## config.mk

```make
export PLATFORM = ihp-sg13g2
export DESIGN_NAME = lutram_stress_driver
export DESIGN_NICKNAME = d
export VERILOG_FILES = /design/src/rtl/lutram_stress_driver.sv
export SDC_FILE = /design/constraint.sdc
export NUM_CORES = 1
export LEC_CHECK = 0
export BUFFER_PORTS_ARGS = -buffer_cell sg13g2_buf_1
export CAP_MARGIN = 20
export CORE_MARGIN = 25
export CORE_UTILIZATION = 50
export DETAILED_ROUTE_END_ITERATION = 16
export GPL_TIMING_DRIVEN = 0
export MAX_ROUTING_LAYER = Metal4
export PLACE_DENSITY = 0.73
export SYNTH_ARGS = -nofsm -noshare
export SYNTH_HDL_FRONTEND = slang
export SYNTH_SLANG_ARGS = --single-unit
export TNS_END_PERCENT = 10
```

## constraint.sdc

```tcl
create_clock -name clk -period 1.65 [get_ports clk]
set_input_delay 0.165 -clock clk [delete_from_list [all_inputs] [get_ports clk]]
set_output_delay 0.165 -clock clk [all_outputs]
set_load 0.03 [all_outputs]
```

## src/rtl/lutram_stress_driver.sv

```systemverilog
// Self-checking traffic initiator for the LUTRAM stress array: two passes of
// write-all then read-and-compare, reporting error count and first failing address.
module lutram_stress_driver #(
   parameter  int unsigned LUTRAM16X10 = 265,
   parameter  int unsigned RD_LAT      = 1,
   localparam int unsigned DEPTH       = LUTRAM16X10 * 16,
   localparam int unsigned ADDR_W      = $clog2(LUTRAM16X10 * 16)
) (
   input  logic              clk,
   input  logic              rst_n,
   input  logic              start,
   output logic              busy,
   output logic              done,
   output logic              pass,
   output logic [15:0]       err_cnt,
   output logic [ADDR_W-1:0] first_err_addr,
   output logic [ADDR_W-1:0] mem_addr,
   output logic              mem_we,
   output logic [9:0]        mem_wdat,
   input  logic [9:0]        mem_rdat
);

   localparam int unsigned       PL   = (RD_LAT == 0) ? 1 : RD_LAT;
   localparam logic [ADDR_W-1:0] LAST = ADDR_W'(DEPTH - 1);

   typedef enum logic [2:0] {ST_IDLE, ST_WRITE, ST_READ, ST_DRAIN, ST_DONE} state_t;

   state_t              state_q, state_d;
   logic                pidx_q, pidx_d;
   logic [1:0]          drain_q, drain_d;
   logic [ADDR_W-1:0]   addr_d, addr_inc;
   logic                we_d;
   logic [9:0]          wdat_d;
   logic                iss_vld, clr, pass_end;
   logic                cmp_vld;
   logic [ADDR_W-1:0]   cmp_addr;
   logic [9:0]          cmp_exp;
   logic                mismatch;
   logic                err_seen;

   function automatic logic [9:0] pattern(input logic [ADDR_W-1:0] a, input logic p);
      logic [9:0] p0;
      p0 = 10'(a) ^ 10'h155;
      return p ? ~p0 : p0;
   endfunction

   assign addr_inc = mem_addr + ADDR_W'(1);

   always_ff @(posedge clk or negedge rst_n) begin
      if (!rst_n) begin
         state_q  <= ST_IDLE;
         pidx_q   <= 1'b0;
         drain_q  <= '0;
         mem_addr <= '0;
         mem_we   <= 1'b0;
         mem_wdat <= '0;
      end else begin
         state_q  <= state_d;
         pidx_q   <= pidx_d;
         drain_q  <= drain_d;
         mem_addr <= addr_d;
         mem_we   <= we_d;
         mem_wdat <= wdat_d;
      end
   end

   always_comb begin
      state_d  = state_q;
      pidx_d   = pidx_q;
      drain_d  = drain_q;
      addr_d   = mem_addr;
      we_d     = 1'b0;
      wdat_d   = mem_wdat;
      iss_vld  = 1'b0;
      clr      = 1'b0;
      pass_end = 1'b0;
      case (state_q)
         ST_IDLE, ST_DONE: begin
            if (start) begin
               state_d = ST_WRITE;
               pidx_d  = 1'b0;
               addr_d  = '0;
               we_d    = 1'b1;
               wdat_d  = pattern('0, 1'b0);
               clr     = 1'b1;
            end
         end
         ST_WRITE: begin
            if (mem_addr == LAST) begin
               state_d = ST_READ;
               addr_d  = '0;
            end else begin
               addr_d = addr_inc;
               we_d   = 1'b1;
               wdat_d = pattern(addr_inc, pidx_q);
            end
         end
         ST_READ: begin
            iss_vld = 1'b1;
            if (mem_addr == LAST) begin
               if (RD_LAT == 0) begin
                  pass_end = 1'b1;
               end else begin
                  state_d = ST_DRAIN;
                  drain_d = '0;
               end
            end else begin
               addr_d = addr_inc;
            end
         end
         ST_DRAIN: begin
            if (drain_q == 2'(RD_LAT - 1)) pass_end = 1'b1;
            else                           drain_d  = drain_q + 2'd1;
         end
         default: state_d = ST_IDLE;
      endcase
      // End of a read pass: second write pass or finish
      if (pass_end) begin
         if (!pidx_q) begin
            state_d = ST_WRITE;
            pidx_d  = 1'b1;
            addr_d  = '0;
            we_d    = 1'b1;
            wdat_d  = pattern('0, 1'b1);
         end else begin
            state_d = ST_DONE;
         end
      end
   end

   if (RD_LAT == 0) begin : g_comb
      always_comb begin
         cmp_vld  = iss_vld;
         cmp_addr = mem_addr;
         cmp_exp  = pattern(mem_addr, pidx_q);
      end
   end else begin : g_pipe
      logic              pv_q [PL];
      logic [ADDR_W-1:0] pa_q [PL];
      logic [9:0]        pe_q [PL];

      always_ff @(posedge clk or negedge rst_n) begin
         if (!rst_n) begin
            for (int unsigned i = 0; i < PL; i++) begin
               pv_q[i] <= 1'b0;
               pa_q[i] <= '0;
               pe_q[i] <= '0;
            end
         end else begin
            pv_q[0] <= iss_vld;
            pa_q[0] <= mem_addr;
            pe_q[0] <= pattern(mem_addr, pidx_q);
            for (int unsigned i = 1; i < PL; i++) begin
               pv_q[i] <= pv_q[i-1];
               pa_q[i] <= pa_q[i-1];
               pe_q[i] <= pe_q[i-1];
            end
         end
      end

      always_comb begin
         cmp_vld  = pv_q[PL-1];
         cmp_addr = pa_q[PL-1];
         cmp_exp  = pe_q[PL-1];
      end
   end

   assign mismatch = cmp_vld && (mem_rdat != cmp_exp);

   always_ff @(posedge clk or negedge rst_n) begin
      if (!rst_n) begin
         err_cnt        <= '0;
         first_err_addr <= '0;
         err_seen       <= 1'b0;
      end else if (clr) begin
         err_cnt        <= '0;
         first_err_addr <= '0;
         err_seen       <= 1'b0;
      end else if (mismatch) begin
         if (err_cnt != '1) err_cnt <= err_cnt + 16'd1;
         if (!err_seen) begin
            first_err_addr <= cmp_addr;
            err_seen       <= 1'b1;
         end
      end
   end

   assign busy = (state_q == ST_WRITE) || (state_q == ST_READ) || (state_q == ST_DRAIN);
   assign done = (state_q == ST_DONE);
   assign pass = done && (err_cnt == '0);

endmodule

```

==> out/results.txt, run 1 <==
status -> finished with violations
failing checks -> max-fanout violations
Metal4 Resource Use GR -> 0.00247
tap cells -> 0
Routed WL -> 16.6 mm
fraction of layout cells with a size suffix above 1 -> 0.0823
worst reg-to-reg setup slack -> 0.08 ns
Fin Hold WS -> 0.0826 ns
routing usage on Metal2 -> 0.202
crit path from -> cmp_exp[3]
post-layout net count -> 574
FILL cells -> 804
r2r endpoint -> err_cnt[7]
total grt overflow -> 0
die area -> 0.0305 mm²
Top Usage Layer GRT -> Metal2
# diodes -> 0
Critical path destination -> err_cnt[7]
Yosys top cell area share -> 0.530
max-fanout violation count -> 1
Hold Path Class -> input port to flip-flop
Port-buffer cells -> 68
DRC viols -> 0
count of final hold-check violations -> 0
Reg2Reg Depth -> 8
Static Leakage -> 420 nW
crit-path max FO -> 8
endpoints failing setup -> 0
worst path arrival time -> 1.78 ns
syn nets -> 453
number of buffers created by CTS -> 17
CTS tree -> built
clock root buffer master -> buf_4
Starting Density -> 0.518
Site Rows -> 32
RR Startpoint -> cmp_exp[3]
Cells after Synth -> 440
Syn. warnings -> 1
period utilization -> 0.952
vias per cell -> 6.41
Cell Area, Synth -> 0.00776 mm²
chip height -> 175 µm
min Tclk post-route -> 1.57 ns
Crit path required time -> 1.86 ns
ANT nets after route -> 0
vias in the first global route -> 3,745
synth top area cells -> dfrbpq_1 53%, nand4_1 4.1%, o21ai_1 4.0%
Detailed Routing Iterations Pass 1 -> 4
leading area contributor after synthesis -> dfrbpq_1
Pwr Density -> 444 mW/mm²
post-synthesis sequential area ratio -> 0.530
largest net degree at the start of global routing -> 17
Area growth syn-to-layout -> 15.9%
kind of critical path -> flip-flop to flip-flop
Worst-path clk slew -> 0.04 ns
Metal3 Use GR -> 0.108
routed via count -> 3,659
syn_area_per_cell -> 17.6 µm²
Die Wd -> 175 µm
initial DRC count -> 292
IO Count -> 69
slew at the pin closest to its max-slew limit -> 0.367 ns
Longest Clk Path Bufs -> 2
maximum VDD drop -> 9300 µV
routability congestion estimate -> 0.637
Max-Cap Viols -> 0
Rel. slew slack -> 0.853
clock latency at the later pin of the worst-skew pair -> 0.34 ns
first-pass GRT wire length -> 25.9 mm
Core ar. -> 0.0150 mm²
HPWL after DPL -> 13.0 mm
top_reg_cell synth -> dfrbpq_1
Worst Setup Start Kind -> flip-flop
Hold Buf Count CTS -> 0
Sinks on Clock Net -> 84
Max Slew Vio Count -> 0
flop and latch count out of synthesis -> 84
Distinct cells, synth -> 32
initial antenna violation count -> 0
H-tree depth -> 4
Setup Skew -> 0.00465 ns
Final Power -> 4.00 mW
total global-route track usage -> 0.105
Wirelength per Cell -> 29.1 µm
unrepaired setup endpoints after global routing -> true
Worst Setup End Kind -> flip-flop
Fmax achieved -> 637 MHz
-- registers in the layout, summed over array words and instances (netlist names) --
signal	count
mem_addr	13
pidx_q	1
err_cnt	16
mem_wdat	10
drain_q	2
state_q	3
cmp_vld	1
first_err_addr	13
cmp_exp	10
err_seen	1
mem_we	1
cmp_addr	13
-- area by class of cell --
class,instances,area (µm²),area share
buffer,41,425,0.0472
clock buffer,17,392,0.0436
clock inverter,12,65.3,0.00726
inverter,11,59.9,0.00666
multi-input combinational,304,3180,0.354
sequential,84,4120,0.458
timing repair buffer,102,757,0.0841
-- how the worst min path moves through the flow --
| stage | endpoint | cells after the start | startpoint | slack [ns] |
|---|---|---|---|---|
| 6_report | state_q[2] | 3 | start | 0.08 |
| 5_1_grt | state_q[2] | 3 | start | 0.09 |
| 4_1_cts | state_q[2] | 3 | start | 0.08 |
| 3_5_place_dp | cmp_addr[4] | 0 | mem_addr[4] | 0.22 |
| 3_3_place_gp | cmp_addr[4] | 0 | mem_addr[4] | 0.21 |
| 2_1_floorplan | cmp_addr[0] | 0 | rst_n | 0.26 |
-- timing repair --
item                                   in CTS  in global routing
pin swaps                                   0                  1
setup endpoints to repair                   4                 33
gates resized for setup                     3                  7
setup buffers                               0                  0
endpoints found under the hold margin       0                  0
-- through the flow --
stage,TNS (ns),area [µm²],util,std cells,setup slack (ns)
finish,0,8990,0.600,571,0.0797
global route,-0.0150,8990,0.600,571,-0.0139
CTS,0,8960,0.598,571,0.00929
detailed placement,-0.484,8500,0.567,542,-0.0729
global placement,-59.01,8250,0.551,508,-0.729
floorplan,0,7760,-,440,0.252
-- Yosys cell counts (2+ instances only) --
library cell   n
nand3b_1       4
nor3_1         4
dfrbpq_1      84
nor2b_1        7
buf_1         24
buf_4          7
and4_1         9
nor4_1         7
o21ai_1       34
nand3_1       21
a221oi_1       2
xor2_1        16
a21oi_1       23
buf_8          4
and3_1         3
nand2_1       32
or3_1          7
nand4_1       29
nand2b_1       4
inv_1         11
and2_1        20
xnor2_1       14
a22oi_1        6
nor2_1        35
mux2_1        13
buf_2          6
a21o_1         8
nor2_2         2
-- layout by cell type (no fill, tap or decap), types with 3 or more instances in the layout --
master | Yosys | layout
buf_2 | 6 | 11
nor3_1 | 4 | 4
mux2_1 | 13 | 13
nand3b_1 | 4 | 4
a22oi_1 | 6 | 6
nor4_1 | 7 | 6
nand2b_1 | 4 | 4
xor2_1 | 16 | 16
o21ai_1 | 34 | 34
buf_4 | 7 | 9
nor2_1 | 35 | 33
buf_1 | 24 | 120
nand3_1 | 21 | 21
or3_1 | 7 | 7
xnor2_1 | 14 | 14
and2_1 | 20 | 20
a21o_1 | 8 | 8
nor2b_1 | 7 | 7
buf_8 | 4 | 20
nand4_1 | 29 | 29
and4_1 | 9 | 9
nand2_1 | 32 | 32
and3_1 | 3 | 3
nor2_2 | 2 | 4
a21oi_1 | 23 | 23
dfrbpq_1 | 84 | 84
inv_1 | 11 | 23
-- cell families (layout without fill, tap and decap cells) --
kind of cell | count (synthesis) | in the layout | synth area share
DFF | 84 | 84 | 0.530
buffers and inverters | 52 | 183 | 0.0624
AOI/OAI and AO/OA | 74 | 74 | 0.0937
and+or+nand+nor | 187 | 187 | 0.227
xor gates and xnor gates | 30 | 30 | 0.0561
muxes | 13 | 13 | 0.0304
-- routing by layer --
layer / vias to the layer above / part of all wire / wire (µm)
Metal5: - / 0 / 0
Metal4: 0 / 0.041 / 679
Metal3: 120 / 0.42 / 6960
Metal2: 1685 / 0.54 / 8950
Metal1: 1854 / - / -
-- power breakdown --
| part | total [mW] | switching, mW | internal (mW) |
|---|---|---|---|
| Combinational | 0.0511 | 0.0368 | 0.0143 |
| Clock | 1.31 | 0.555 | 0.754 |
| Sequential | 2.64 | 0.000169 | 2.63 |
-- critical path, stage by stage, from the launching register on --
cell and delay [ns]:
dfrbpq_1 0.17, xor2_1 0.10, nor4_1 0.26, and4_1 0.21, buf_1 0.16, buf_2 0.14
buf_1 0.19, nor2_1 0.08, o21ai_1 0.11
(Power assumes the default switching activity.)
==> run 2: changes to the inputs <==
--- a/config.mk
+++ b/config.mk
@@ -5,6 +5,7 @@
 export SDC_FILE = /design/constraint.sdc
 export NUM_CORES = 1
 export LEC_CHECK = 0
+export ABC_AREA = 1
 export BUFFER_PORTS_ARGS = -buffer_cell sg13g2_buf_1
 export CAP_MARGIN = 20
 export CORE_MARGIN = 25
@@ -12,7 +13,7 @@
 export DETAILED_ROUTE_END_ITERATION = 16
 export GPL_TIMING_DRIVEN = 0
 export MAX_ROUTING_LAYER = Metal4
-export PLACE_DENSITY = 0.73
+export PLACE_DENSITY = 0.74
 export SYNTH_ARGS = -nofsm -noshare
 export SYNTH_HDL_FRONTEND = slang
 export SYNTH_SLANG_ARGS = --single-unit
==> out/results.txt, run 2 <==
status -> finished with violations
failing checks -> max-fanout violations
routability congestion estimate -> 0.661
Setup Skew -> 0.00431 ns
Core ar. -> 0.0139 mm²
xor/xnor share of the synthesized area -> 0.0505
Area growth syn-to-layout -> 22.1%
Site Rows -> 31
worst path arrival time -> 1.85 ns
Wirelength per Cell -> 25.7 µm
Static Leakage -> 371 nW
Longest Clk Path Bufs -> 2
Fmax achieved -> 615 MHz
Die Wd -> 170 µm
Non-Filler Instances -> 592
CTS tree -> built
final worst slack -> 0.0243 ns
H-tree depth -> 4
HPWL after DPL -> 11.1 mm
Starting Density -> 0.515
routed via count -> 3,589
pre-CTS WS -> -0.450 ns
Pwr Density -> 794 mW/mm²
tap cells -> 0
Reg area -> 0.00413 mm²
slew at the pin closest to its max-slew limit -> 0.288 ns
max-fanout violation count -> 1
Clock power frac -> 0.186
top post-synthesis cells by count -> 84 x dfrbpq_1, 54 x inv_1, 54 x nand2_1, 36 x nor2_1, 33 x nand3_1
Detailed Routing Iterations Pass 1 -> 4
period utilization -> 0.985
simple-gate area share of the yosys netlist -> 0.223
endpoints failing setup -> 0
Finished Cell Area -> 0.00877 mm²
min Tclk post-route -> 1.63 ns
post-layout net count -> 595
Post-DP Area -> 0.00787 mm²
Metal3 wire length -> 6.59 mm
vias in the first global route -> 3,602
# diodes -> 0
clock latency at the later pin of the worst-skew pair -> 0.34 ns
Port-buffer cells -> 68
kind of critical path -> flip-flop to flip-flop
Compound-Gate Fraction of Synth Area -> 0.0941
Cells after Synth -> 433
Reg2Reg Depth -> 13
clock root buffer master -> buf_4
Hold Path Class -> input port to asynchronous set/reset pin
Internal -> 4.92 mW
Worst Setup Start Kind -> flip-flop
Setup TNS Final -> 0 ns
most frequent cells in the layout -> 129 x buf_1, 77 x dfrbpq_1, 63 x inv_1
most frequent cell after synthesis -> dfrbpq_1
Rel. slew slack -> 0.885
Worst Setup End Kind -> flip-flop
DRC viols -> 0
fin util -> 0.629
FILL cells -> 706
Max Slew Vio Count -> 0
Syn. warnings -> 1
largest net degree at the start of global routing -> 17
count of final hold-check violations -> 0
commonest non-fill, non-tap cell in the layout -> buf_1
crit-path max FO -> 8
post-synthesis sequential area ratio -> 0.573
synth top area cells -> dfrbpq_1 57%, nand2_1 5.5%, nand3_1 4.2%
Metal2 WL -> 8.02 mm
Worst-path clk slew -> 0.04 ns
number of buffers created by CTS -> 17
syn nets -> 446
Hold Buf Count CTS -> 0
Metal4 wire len -> 615 µm
placed cells -> 526
power share of the combinational group -> 0.292
Crit path required time -> 1.87 ns
die area -> 0.0289 mm²
Fin Hold WS -> 0.178 ns
first-pass GRT wire length -> 24.1 mm
chip height -> 170 µm
ANT nets after route -> 0
unrepaired setup endpoints after global routing -> true
Routed WL -> 15.2 mm
initial antenna violation count -> 0
fraction of layout cells with a size suffix above 1 -> 0.123
Yosys top cell area share -> 0.573
IO Count -> 69
Flop pwr share -> 0.522
maximum VDD drop -> 16,700 µV
leading area contributor after synthesis -> dfrbpq_1
P_sw -> 2.04 mW
Distinct cells, synth -> 26
top_reg_cell synth -> dfrbpq_1
Sinks on Clock Net -> 84
syn_area_per_cell -> 16.6 µm²
vias per cell -> 6.06
Final Power -> 6.97 mW
total global-route track usage -> 0.102
total grt overflow -> 0
top sig layer -> Metal4
initial DRC count -> 218
largest family of logic cells by synthesized area -> simple AND/OR/NAND/NOR gates
Largest Register -> err_cnt
Max-Cap Viols -> 0
Sw Ratio -> 0.293
flop and latch count out of synthesis -> 84
mux contribution to synthesized area -> 0
max reg flops -> 16
multi-input logic area -> 0.00274 mm²
Cell Area, Synth -> 0.00719 mm²
## run 2: kinds of logic (layout without fill, tap and decap cells)
kind of cell              after synthesis  in the layout
DFF                                    84             84
buffers and inverters                  68            227
and+or+nand+nor                       187            187
xor gates and xnor gates               25             25
AOI/OAI and AO/OA                      69             69
## run 2: worst max-delay path, stage by stage (launching register included)
cell and delay (ns):
dfrbpq_2 0.19, nand2_2 0.06, nor3_2 0.11, nand4_1 0.19, nor3_2 0.13, nand4_1 0.12
buf_4 0.11, nor3_2 0.09, nand3_1 0.15, nand2_2 0.08, buf_8 0.08, buf_16 0.07
nand3_1 0.07, nand2_1 0.05
## run 2: final cells by class
| type | count | area share |
|---|---|---|
| inverters | 55 | 0.0350 |
| repair buffers | 131 | 0.115 |
| plain buffers | 12 | 0.0147 |
| multi-input cells | 281 | 0.312 |
| flip-flops and latches | 84 | 0.471 |
| clock inverters | 12 | 0.00745 |
| clock buffers | 17 | 0.0447 |
## run 2: final timing paths
check	startpoint	slack [ns]	endpoint
min in group clk	start	0.21	state_q[2]
max in group asynchronous	rst_n	0.70	cmp_exp[9]
hold / removal	rst_n	0.18	pidx_q
setup reg to reg	err_cnt[1]	0.02	err_cnt[11]
hold reg to reg	mem_addr[2]	0.25	cmp_addr[2]
setup / recovery	err_cnt[1]	0.02	err_cnt[11]
## run 2: timing repair
action,CTS,global route
setup buffers,27,17
resized for setup,18,21
endpoints found under the setup margin,45,46
pin swaps,9,13
## run 2: metal layers
metal / global-route usage / up-vias
Metal5: - / -
Metal3: 0.108 / 138
Metal4: 0.00377 / 0
Metal2: 0.193 / 1634
Metal1: - / 1817
## run 2: power by group through the flow
stage	combinational (mW)	clock (mW)	sequential (mW)
final	2.03	1.29	3.64
after global routing	2.24	1.40	3.68
after CTS	1.94	1.31	3.65
after detailed placement	1.85	0	3.70
after global placement	1.75	0	3.70
after floorplan	1.04	0	3.88
==> run 3: changes to the inputs <==
--- a/config.mk
+++ b/config.mk
@@ -13,7 +13,7 @@
 export DETAILED_ROUTE_END_ITERATION = 16
 export GPL_TIMING_DRIVEN = 0
 export MAX_ROUTING_LAYER = Metal4
-export PLACE_DENSITY = 0.74
+export PLACE_DENSITY_LB_ADDON = 0.3
 export SYNTH_ARGS = -nofsm -noshare
 export SYNTH_HDL_FRONTEND = slang
 export SYNTH_SLANG_ARGS = --single-unit
==> out/results.txt, run 3 (synthesis results as in run 2) <==
max reg flops -> 16
Site Rows -> 31
placed cells -> 527
Metal2 WL -> 7.72 mm
Rel. slew slack -> 0.883
clock latency at the later pin of the worst-skew pair -> 0.34 ns
Routed WL -> 14.9 mm
clock root buffer master -> buf_4
number of buffers created by CTS -> 17
Largest Register -> err_cnt
post-layout net count -> 584
commonest non-fill, non-tap cell in the layout -> buf_1
Crit path required time -> 1.85 ns
Fmax achieved -> 618 MHz
count of final hold-check violations -> 0
Core ar. -> 0.0139 mm²
HPWL after DPL -> 11.1 mm
most frequent cells in the layout -> 124 x buf_1, 78 x dfrbpq_1, 64 x inv_1
Hold Path Class -> input port to asynchronous set/reset pin
Hold Buf Count CTS -> 0
most frequent CP cell -> nand2_2
Metal4 wire len -> 414 µm
DRC viols -> 0
Area growth syn-to-layout -> 20.3%
fraction of layout cells with a size suffix above 1 -> 0.108
Setup Skew -> 0.00314 ns
routed via count -> 3,441
first-pass GRT wire length -> 23.2 mm
tap cells -> 0
Sw Ratio -> 0.293
Die Wd -> 170 µm
Max-Cap Viols -> 0
Metal3 wire length -> 6.78 mm
ANT nets after route -> 0
H-tree depth -> 4
CTS tree -> built
vias per cell -> 5.90
slew at the pin closest to its max-slew limit -> 0.293 ns
Longest Clk Path Bufs -> 2
min Tclk post-route -> 1.62 ns
Internal -> 4.89 mW
ordered list of cells on the worst path -> nand2_2, nor2b_2, nand2_2, nor2_2, nand2_2, nor2_2, nand2_2, nor2_2, nand2_2, nor2_2, nand2_2, inv_1, a21oi_1, nor3_1
initial DRC count -> 242
total global-route track usage -> 0.0994
period utilization -> 0.981
chip height -> 170 µm
Static Leakage -> 376 nW
Worst-path clk slew -> 0.04 ns
Reg2Reg Depth -> 14
crit-path max FO -> 7
CP Depth -> 14
P_sw -> 2.03 mW
Clock power frac -> 0.189
Worst Setup End Kind -> flip-flop
max-fanout violation count -> 1
initial antenna violation count -> 0
power share of the combinational group -> 0.285
maximum VDD drop -> 20,000 µV
unrepaired setup endpoints after global routing -> true
total grt overflow -> 0
Port-buffer cells -> 68
Post-DP Area -> 0.00788 mm²
endpoints failing setup -> 0
routability congestion estimate -> 0.661
delay-heaviest family, CP -> simple AND/OR/NAND/NOR gates
RR Startpoint -> mem_addr[0]
status -> finished with violations
r2r endpoint -> mem_addr[12]
# diodes -> 0
Buffers & Inverters on Critical Path -> 1
Flop pwr share -> 0.526
die area -> 0.0289 mm²
Wirelength per Cell -> 25.6 µm
largest net degree at the start of global routing -> 17
vias in the first global route -> 3,498
worst reg-to-reg setup slack -> 0.03 ns
kind of critical path -> flip-flop to flip-flop
Critical-path top delay cell -> dfrbpq_2
fin util -> 0.619
Worst Setup Start Kind -> flip-flop
Non-Filler Instances -> 583
crit path from -> mem_addr[0]
Starting Density -> 0.515
Fin Hold WS -> 0.142 ns
Finished Cell Area -> 0.00864 mm²
slowest stage delay, CP -> 0.24 ns
Sinks on Clock Net -> 84
Pwr Density -> 802 mW/mm²
Max Slew Vio Count -> 0
IO Count -> 69
worst path arrival time -> 1.82 ns
Detailed Routing Iterations Pass 1 -> 4
failing checks -> max-fanout violations
run 3: stage by stage:
step	setup TNS [ns]	setup WS, ns	power [mW]
global route	-0.964	-0.0940	7.28
floorplan	-0.00883	-0.00883	4.93
CTS	-0.0782	-0.0672	6.94
detailed placement	-8.03	-0.448	5.56
finish	0	0.0309	6.93
global placement	-63.69	-0.730	5.45
run 3: worst max path at each step:
stage	endpoint	slack, ns
final	mem_addr[12]	0.03
after global routing	mem_addr[12]	-0.09
after CTS	mem_addr[12]	-0.07
after detailed placement	err_cnt[6]	-0.45
after global placement	first_err_addr[9]	-0.73
after floorplan	mem_addr[12]	-0.009
run 3: timing repair:
action | CTS | global route
setup endpoints to repair | 45 | 44
gates resized for setup | 17 | 11
pin swaps | 8 | 12
endpoints found under the hold margin | 0 | 0
setup buffers | 15 | 11
run 3: power by group through the flow:
stage	Sequential [mW]	Combinational, mW	Clock, mW
4_1_cts	3.66	1.94	1.34
3_5_place_dp	3.70	1.86	0
3_3_place_gp	3.70	1.75	0
5_1_grt	3.68	2.18	1.42
2_1_floorplan	3.88	1.04	0
6_report	3.64	1.97	1.31
run 3: cell type report:
type	instances	area, µm²
fill	736	5310
sequential	84	4130
multi-input combinational	281	2720
timing repair buffer	120	900
clock buffer	19	406
inverter	55	305
buffer	12	122
clock inverter	12	65.3
run 3: worst reg2reg max path: stages (launching register included):
cell,delay (ns)
dfrbpq_2,0.24
nand2_2,0.10
nor2b_2,0.10
nand2_2,0.08
nor2_2,0.09
nand2_2,0.11
nor2_2,0.13
nand2_2,0.11
nor2_2,0.10
nand2_2,0.09
nor2_2,0.10
nand2_2,0.08
inv_1,0.04
a21oi_1,0.05
nor3_1,0.09
run 3: metal layers:
layer / vias to the layer above / GRT usage / part of all wire
Metal5: - / - / 0
Metal4: 0 / 0.00188 / 0.028
Metal3: 76 / 0.112 / 0.45
Metal2: 1570 / 0.180 / 0.52
Metal1: 1795 / - / -
